<file path="src/rtl/fir_cas_pkg.sv">
// Shared definitions for the cascaded transposed-form 19-tap symmetric FIR:
// widths, the tap-to-product mapping and the coefficient list.
package fir_cas_pkg;

    localparam int PROD_W       = 20;
    localparam int ACC_W_DEF    = 24;
    localparam int OUT_W_DEF    = 20;
    localparam int FILL_LEN_DEF = 19;
    localparam int NUM_TAPS     = 19;
    localparam int NUM_REGS     = 18;

    typedef enum logic [3:0] {
        SRC_ZERO,
        SRC_P10,
        SRC_P11,
        SRC_P13,
        SRC_P15,
        SRC_P17,
        SRC_P19,
        SRC_NEG8,
        SRC_NEG12
    } prod_src_e;

    typedef struct packed {
        logic [PROD_W-1:0] p10;
        logic [PROD_W-1:0] p11;
        logic [PROD_W-1:0] p13;
        logic [PROD_W-1:0] p15;
        logic [PROD_W-1:0] p17;
        logic [PROD_W-1:0] p19;
        logic [PROD_W-1:0] neg8;
        logic [PROD_W-1:0] neg12;
    } prod_bus_t;

    // Index 0 is c1 ... index 18 is c19.
    localparam prod_src_e TAP_SRC [0:NUM_TAPS-1] = '{
        SRC_P19, SRC_ZERO, SRC_P17, SRC_ZERO, SRC_P15, SRC_P19, SRC_P13,
        SRC_NEG8, SRC_P11, SRC_P10, SRC_P11, SRC_NEG12, SRC_P13, SRC_P19,
        SRC_P15, SRC_ZERO, SRC_P17, SRC_ZERO, SRC_P19
    };

    localparam int COEF [0:NUM_TAPS-1] = '{
        1, 0, -3, 0, 13, 1, -40, -1, 157, 258, 157, -1, -40, 1, 13, 0, -3, 0, 1
    };

    function automatic logic [PROD_W-1:0] select_product(input prod_src_e src,
                                                         input prod_bus_t b);
        logic [PROD_W-1:0] r;
        r = '0;
        case (src)
            SRC_P10:   r = b.p10;
            SRC_P11:   r = b.p11;
            SRC_P13:   r = b.p13;
            SRC_P15:   r = b.p15;
            SRC_P17:   r = b.p17;
            SRC_P19:   r = b.p19;
            SRC_NEG8:  r = b.neg8;
            SRC_NEG12: r = b.neg12;
            default:   r = '0;
        endcase
        return r;
    endfunction

endpackage

</file>
<file path="src/rtl/cas_acc_stage.sv">
// One register of the transposed delay chain; adds its sign-extended tap
// product to the upstream chain value unless the tap coefficient is zero.
module cas_acc_stage
    import fir_cas_pkg::*;
#(
    parameter int ACC_W   = ACC_W_DEF,
    parameter bit HAS_TAP = 1'b1
) (
    input  logic              clk,
    input  logic              reset,
    input  logic              clear,
    input  logic              enable,
    input  logic [ACC_W-1:0]  chain_in,
    input  logic [PROD_W-1:0] tap,
    output logic [ACC_W-1:0]  chain_out
);

    logic [ACC_W-1:0] next_val;

    generate
        if (HAS_TAP) begin : g_tap
            assign next_val = chain_in + {{(ACC_W-PROD_W){tap[PROD_W-1]}}, tap};
        end else begin : g_pass
            logic unused_tap;
            assign unused_tap = ^tap;
            assign next_val   = chain_in;
        end
    endgenerate

    always_ff @(posedge clk) begin
        if (reset || clear) begin
            chain_out <= '0;
        end else if (enable) begin
            chain_out <= next_val;
        end
    end

endmodule

</file>
<file path="src/rtl/output_ctrl_cas.sv">
// FIR output stage: 18-register transposed accumulation chain, saturated
// registered output, and pipeline-fill valid flag.
module output_ctrl_cas
    import fir_cas_pkg::*;
#(
    parameter int ACC_W    = ACC_W_DEF,
    parameter int OUT_W    = OUT_W_DEF,
    parameter int FILL_LEN = FILL_LEN_DEF
) (
    input  logic                    clk,
    input  logic                    reset,
    input  logic                    clk_enable,
    input  logic                    flush,
    input  logic [PROD_W-1:0]       product10,
    input  logic [PROD_W-1:0]       product11,
    input  logic [PROD_W-1:0]       product13,
    input  logic [PROD_W-1:0]       product15,
    input  logic [PROD_W-1:0]       product17,
    input  logic [PROD_W-1:0]       product19,
    input  logic [PROD_W-1:0]       negproduct8,
    input  logic [PROD_W-1:0]       negproduct12,
    output logic signed [OUT_W-1:0] filter_out,
    output logic                    out_valid,
    output logic                    sat_flag
);

    localparam logic signed [ACC_W-1:0] SAT_MAX =
        {{(ACC_W-OUT_W+1){1'b0}}, {(OUT_W-1){1'b1}}};
    localparam logic signed [ACC_W-1:0] SAT_MIN =
        {{(ACC_W-OUT_W+1){1'b1}}, {(OUT_W-1){1'b0}}};
    localparam logic [4:0] FILL_MAX = 5'(FILL_LEN);

    prod_bus_t         prods;
    logic [PROD_W-1:0] tap_prod [0:NUM_TAPS-1];
    logic [ACC_W-1:0]  chain    [1:NUM_TAPS];

    assign prods = '{p10: product10, p11: product11, p13: product13,
                     p15: product15, p17: product17, p19: product19,
                     neg8: negproduct8, neg12: negproduct12};

    // chain[k] is s_k; chain[19] is the zero that feeds s18.
    assign chain[NUM_TAPS] = '0;

    generate
        for (genvar t = 0; t < NUM_TAPS; t++) begin : g_tapsel
            assign tap_prod[t] = select_product(TAP_SRC[t], prods);
        end
        for (genvar k = 1; k <= NUM_REGS; k++) begin : g_chain
            cas_acc_stage #(
                .ACC_W   (ACC_W),
                .HAS_TAP (TAP_SRC[k] != SRC_ZERO)
            ) u_stage (
                .clk       (clk),
                .reset     (reset),
                .clear     (flush),
                .enable    (clk_enable),
                .chain_in  (chain[k+1]),
                .tap       (tap_prod[k]),
                .chain_out (chain[k])
            );
        end
    endgenerate

    logic signed [ACC_W-1:0] y;
    logic [OUT_W-1:0]        sat_val;
    logic                    sat_hit;

    assign y = $signed(chain[1] + {{(ACC_W-PROD_W){tap_prod[0][PROD_W-1]}}, tap_prod[0]});

    always_comb begin
        sat_val = y[OUT_W-1:0];
        sat_hit = 1'b0;
        if (y > SAT_MAX) begin
            sat_val = SAT_MAX[OUT_W-1:0];
            sat_hit = 1'b1;
        end else if (y < SAT_MIN) begin
            sat_val = SAT_MIN[OUT_W-1:0];
            sat_hit = 1'b1;
        end
    end

    logic [4:0] fill_cnt;
    logic [4:0] fill_next;

    assign fill_next = (fill_cnt == FILL_MAX) ? fill_cnt : fill_cnt + 5'd1;

    always_ff @(posedge clk) begin
        if (reset || flush) begin
            fill_cnt   <= '0;
            filter_out <= '0;
            out_valid  <= 1'b0;
            sat_flag   <= 1'b0;
        end else if (clk_enable) begin
            fill_cnt   <= fill_next;
            filter_out <= sat_val;
            out_valid  <= (fill_next == FILL_MAX);
            sat_flag   <= sat_hit;
        end
    end

endmodule

</file>
<file path="config.mk">
export PLATFORM = asap7
export DESIGN_NAME = output_ctrl_cas
export DESIGN_NICKNAME = d
export VERILOG_FILES = /design/src/rtl/fir_cas_pkg.sv /design/src/rtl/cas_acc_stage.sv /design/src/rtl/output_ctrl_cas.sv
export SDC_FILE = /design/constraint.sdc
export NUM_CORES = 2
export LEC_CHECK = 0
export BUFFER_PORTS_ARGS = -buffer_cell BUFx4_ASAP7_75t_R
export CAP_MARGIN = 20
export CORE_ASPECT_RATIO = 1.1
export CORE_MARGIN = 2
export CORE_UTILIZATION = 60
export CORNER = BC
export DETAILED_ROUTE_END_ITERATION = 12
export PLACE_DENSITY = 0.8
export SETUP_SLACK_MARGIN = 5.0
export SLEW_MARGIN = 25
export SYNTH_ARGS = -nofsm -noshare
export SYNTH_HDL_FRONTEND = slang
export SYNTH_HIERARCHICAL = 1
export SYNTH_MINIMUM_KEEP_SIZE = 0
export SYNTH_SLANG_ARGS = --single-unit
</file>
<file path="constraint.sdc">
# times in ps, capacitances in fF
create_clock -name clk -period 790 [get_ports clk]
set_input_delay 79 -clock clk [delete_from_list [all_inputs] [get_ports clk]]
set_output_delay 79 -clock clk [all_outputs]
set_load 2 [all_outputs]
</file>
# Word level (Yosys, flattened, before mapping)
# Index checks and enable logic that the tools add are counted.
# op_classes
addsub,15
reduce_logical,1
order_cmp,2
eq_ne,2
n_mux,5
# op_table
operator,n
adder 24 bit,13
two-way mux 20 bit,2
"greater-than comparator 24 x 20 -> 1 bit, second input constant",1
"< comparator 24 x 20 -> 1 bit, second input constant",1
adder 20 x 20 -> 21 bit,1
"equality test 5 bit, second input constant",2
"adder 5 x 1 -> 5 bit, second input constant",1
two-way mux 5 bit,1
two-way mux 1 bit,2
logical OR 1 bit,1
# word_totals
in_bits,164
reg_bits,451
word_cells,47
output_inout_bits,22

# Depth between registers and ports, before layout
# depth
ltp_word,4
ltp_mapped,14
depth_no_buf,12

# Modules after synthesis
# Netlist, hierarchy kept.
# modules_own_cells
module,seq_area_each_um2,n_inst,cells_each,area_each_um2
cas_acc_stage (g_chain[10].u_stage ...),6.998,14,313,37.995
cas_acc_stage (g_chain[15].u_stage ...),6.998,4,128,15.761
output_ctrl_cas,7.873,1,347,42.267

# Least setup slack after synthesis
# No wires, ideal clock.
# synth_path
path_type,input port to flip-flop
start,in product19[0]
end,reg filter_out[11]
required_time_ps,779.9
n_path_buf,2
slack_ps,449.1
cell_stages,13
arrival_ps,330.8
path_cell_list,AND2x2 -> FAx1 -> MAJx2 -> AO211x2 -> NAND2x1 -> AOI221x1 -> OA21x2 -> OA222x2 -> AO22x2 -> BUFx4f -> BUFx6f -> AO221x1 -> OA211x2
# synth_via
elab_chain_len,4
word_cells_on_any_way,5
# synth_lines
item,line_no,rtl
start: declaration,output_ctrl_cas.sv:19,"input logic [PROD_W-1:0] product19,"
adder 24 bit (*),output_ctrl_cas.sv:68,"assign y = $signed(chain[1] + {{(ACC_W-PROD_W){tap_prod[0][PROD_W-1]}}, tap_prod[0]});"
< comparator 24 x 20 -> 1 bit,output_ctrl_cas.sv:76,end else if (y < SAT_MIN) begin
two-way mux 20 bit,output_ctrl_cas.sv:76,
two-way mux 20 bit (*),output_ctrl_cas.sv:73,if (y > SAT_MAX) begin
end signal: assignment,output_ctrl_cas.sv:95,filter_out <= sat_val;
end: declaration,output_ctrl_cas.sv:22,"output logic signed [OUT_W-1:0] filter_out,"
# Every way passes the cells marked *; elsewhere a longest branch is shown, timed or not.
# A chain may end at the register's enable or synchronous reset.

==> results.yml <==
timing:
  hold_viol_final: 0
  finalClockSkew_ps: 10.9
  worstMarginPinSlew_ps: 278
  relSlewSlack: 0.131
  maxSlewViolCount: 0
  grt_setup_unrepaired: "false"
  period_needed_ps: 374
  setup_violations: 0
  fmax_mhz: 2680
  setup_tns_ps: 0
  finalCritPeriodShare: 0.473
status:
  outcome: "finished, final reports clean"
synthesis:
  yosysMostFrequentCell: "AND2x2"
  synthDominantCellAreaShare: 0.210
  synthCells: 5241
  ys.flop_type: "DFFHQNx1"
  yosys-top-cells-area: "DFFHQNx1 (21%), XOR2x2 (10%), AND2x2 (9.2%)"
  synth_cell_types: 45
  syn_area_sq_um: 637
  yosys.area.top_type: "DFFHQNx1"
  synth_commonest_cells: "AND2x2 (669), INVx1 (595), DFFHQNx1 (459)"
  async_flop_share: 0
  avgSynthCellArea_sq_um: 0.122
  ys_seq_area_frac: 0.210
  ys_ff_latch: 459
  ys_warn_count: 50
worst_hold_path:
  worstHoldPathCells: 2
  hold_end: "g_chain[9].u_stage/chain_out[4]$_SDFFE_PP0P_"
  hp-class: "in -> reg"
  min_from: "clk_enable"
cells_and_area:
  n_fill_cell: 5519
  layout.cells.non_filler: 5717
  drive_gt1_frac: 0.469
  area_delta_synth_final_pct: 4.75
  fin_nets: 5564
  antenna_cells: 0
clock_tree:
  cts_buffer_depth: 3
  cts_tree: "built"
  cts_setup_buffers: 0
  cts_resized: 0
  clk_pin_slew_ps: 14
  clock_latency_ps: 80
  cts_buffers: 26
  ctsHtreeMaxLevel: 1
  root_buffer: "BUFx8"
  cts.sinks: 459
  holdBufCountCts: 0
setup_path:
  critical_path_required_ps: 853
  worstPathArrival_ps: 436
  critPathCaptureType: "flip-flop"
  cpMostUsedCell: "AOI211x1"
  worstReg2RegStart: "g_chain[1].u_stage/chain_out[0]$_SDFFE_PP0P_"
  reg2regPathDepth: 12
  cp_max_fo: 105
  path_class: "in -> reg"
  r2r-end: "filter_out[17]$_SDFFE_PP0P_"
  reg2reg_slack_ps: 446
  crit_path_start_kind: "input pin"
  cpPeakStageDelay_ps: 142
  crit_chain: "BUFx10, BUFx16f, BUFx6f, INVx1, OR2x2, AOI211x1, AOI211x1"
  critPathSlowestCell: "INVx1"
global_route:
  grt.overflow.total: 0
  grt_use_total: 0.129
  first_global_vias: 41700
  grt_max_degree: 106
  grt_pass1_wl_microns: 22500
power_and_ir_drop:
  p_per_area_mw_per_mm2: 3820
  power.leakage_nw: 492
  peakVddDrop_mv: 2.54
floorplanning:
  dieArea_sq_mm: 0.00134
  die_h_microns: 38.2
  die_w_microns: 35.1
  io_pins: 186
  design.core.area_sq_mm: 0.00105
  start_util: 0.609
  row_count: 125
drt:
  vias: 47100
  first_pass_iters: 6
  wl_per_cell_microns: 2.64
  ant_nets: 0
  drt_iter0_drc: 1233
  drc: 0
  wirelength_microns: 15100
  vias_per_cell: 8.24
placement:
  portBuffers: 185
  hpwl_microns: 12000
  place.gp.congestion: 0.632
  dp_cells: 5669
run:
  drv_cap: 0
==> report_power, final <==
group	total [mW]	internal (mW)	switching, mW
sequential	0.946	0.923	0.0227
combinational	0.887	0.438	0.448
clock	0.721	0.390	0.331
==> state kept, by name, summed over array words and instances (netlist names) <==
signal,flops
filter_out,20
fill_cnt,5
sat_flag,1
g_chain.u_stage/chain_out,432
out_valid,1
==> cell type report <==
class	instances	area (sq um)	share of cell area
multi-input combinational	4029	463	0.694
sequential	459	134	0.201
inverter	595	26.0	0.0390
timing repair buffer	193	20.1	0.0301
clock buffer	40	10.7	0.0161
tap	313	9.13	0.0137
tie	81	3.54	0.00531
clock inverter	7	1.05	0.00157
==> worst max-delay path by stage <==
stage                                                 startpoint                                             end  slack (ps)  cells after the start
global route        g_chain[1].u_stage/chain_out[4]$_SDFFE_PP0P_                     filter_out[17]$_SDFFE_PP0P_         437                     11
CTS                 g_chain[1].u_stage/chain_out[0]$_SDFFE_PP0P_                      filter_out[6]$_SDFFE_PP0P_         453                     12
detailed placement                                  product19[4]                      filter_out[6]$_SDFFE_PP0P_         385                     11
finish                                                clk_enable  g_chain[18].u_stage/chain_out[16]$_SDFFE_PP0P_         416                      7
global placement                                   product19[16]                     filter_out[18]$_SDFFE_PP0P_         387                     11
floorplan                                           product19[0]                     filter_out[11]$_SDFFE_PP0P_         449                     13
==> kinds of logic (layout without fill, tap and decap cells) <==
group | Yosys count | count (layout) | share of synthesized area
simple gates | 1713 | 1713 | 0.244
compound gates | 1441 | 1441 | 0.271
buf+inv | 752 | 835 | 0.0632
xor+xnor | 605 | 605 | 0.154
flops | 459 | 459 | 0.210
fa+ha+maj | 270 | 270 | 0.0573
other cells | 1 | 81 | 0.0000686
==> routing by layer <==
metal,vias up,track usage,part of all wire,routed length (microns)
M7,-,0,0,0
M6,2,0,0.00013,2
M5,4,0.0293,0.038,576
M4,265,0.0244,0.10,1570
M3,2875,0.291,0.52,7880
M2,25700,0.277,0.34,5050
M1,18200,-,-,-
==> critical path, delay by kind of cell <==
family | cells | cell delay, ps
AO/OA/AOI/OAI | 2 | 21
buffers and inverters | 4 | 209
AND/OR/NAND/NOR | 1 | 38
==> stage by stage <==
stage	instance area [sq um]	power, mW	utilization	hold slack, ps	setup slack [ps]
5_1_grt	668	2.61	0.638	20.5	437
4_1_cts	667	2.55	0.638	30.0	453
2_1_floorplan	641	1.71	-	34.4	449
6_report	668	2.55	0.638	26.6	416
3_3_place_gp	655	1.84	0.627	35.4	387
3_5_place_dp	655	1.85	0.627	35.4	385
==> cells in the final DEF, fill, tap and decap left out, drive strengths merged, types with 16 or more instances in the layout <==
cell / instances
XNOR2: 167
AO221: 106
NOR2: 189
OR3: 49
INV: 600
NOR3: 17
AO32: 43
AOI211: 84
AOI21: 46
AO21: 381
AND2: 669
MAJ: 255
OA211: 281
OR2: 91
XOR2: 438
TIELO: 81
OA21: 307
AO211: 71
NAND3: 16
AND3: 247
DFFHQN: 459
AND4: 99
OAI21: 60
OR4: 33
BUF: 233
NAND2: 289
(Power assumes the default switching activity.)
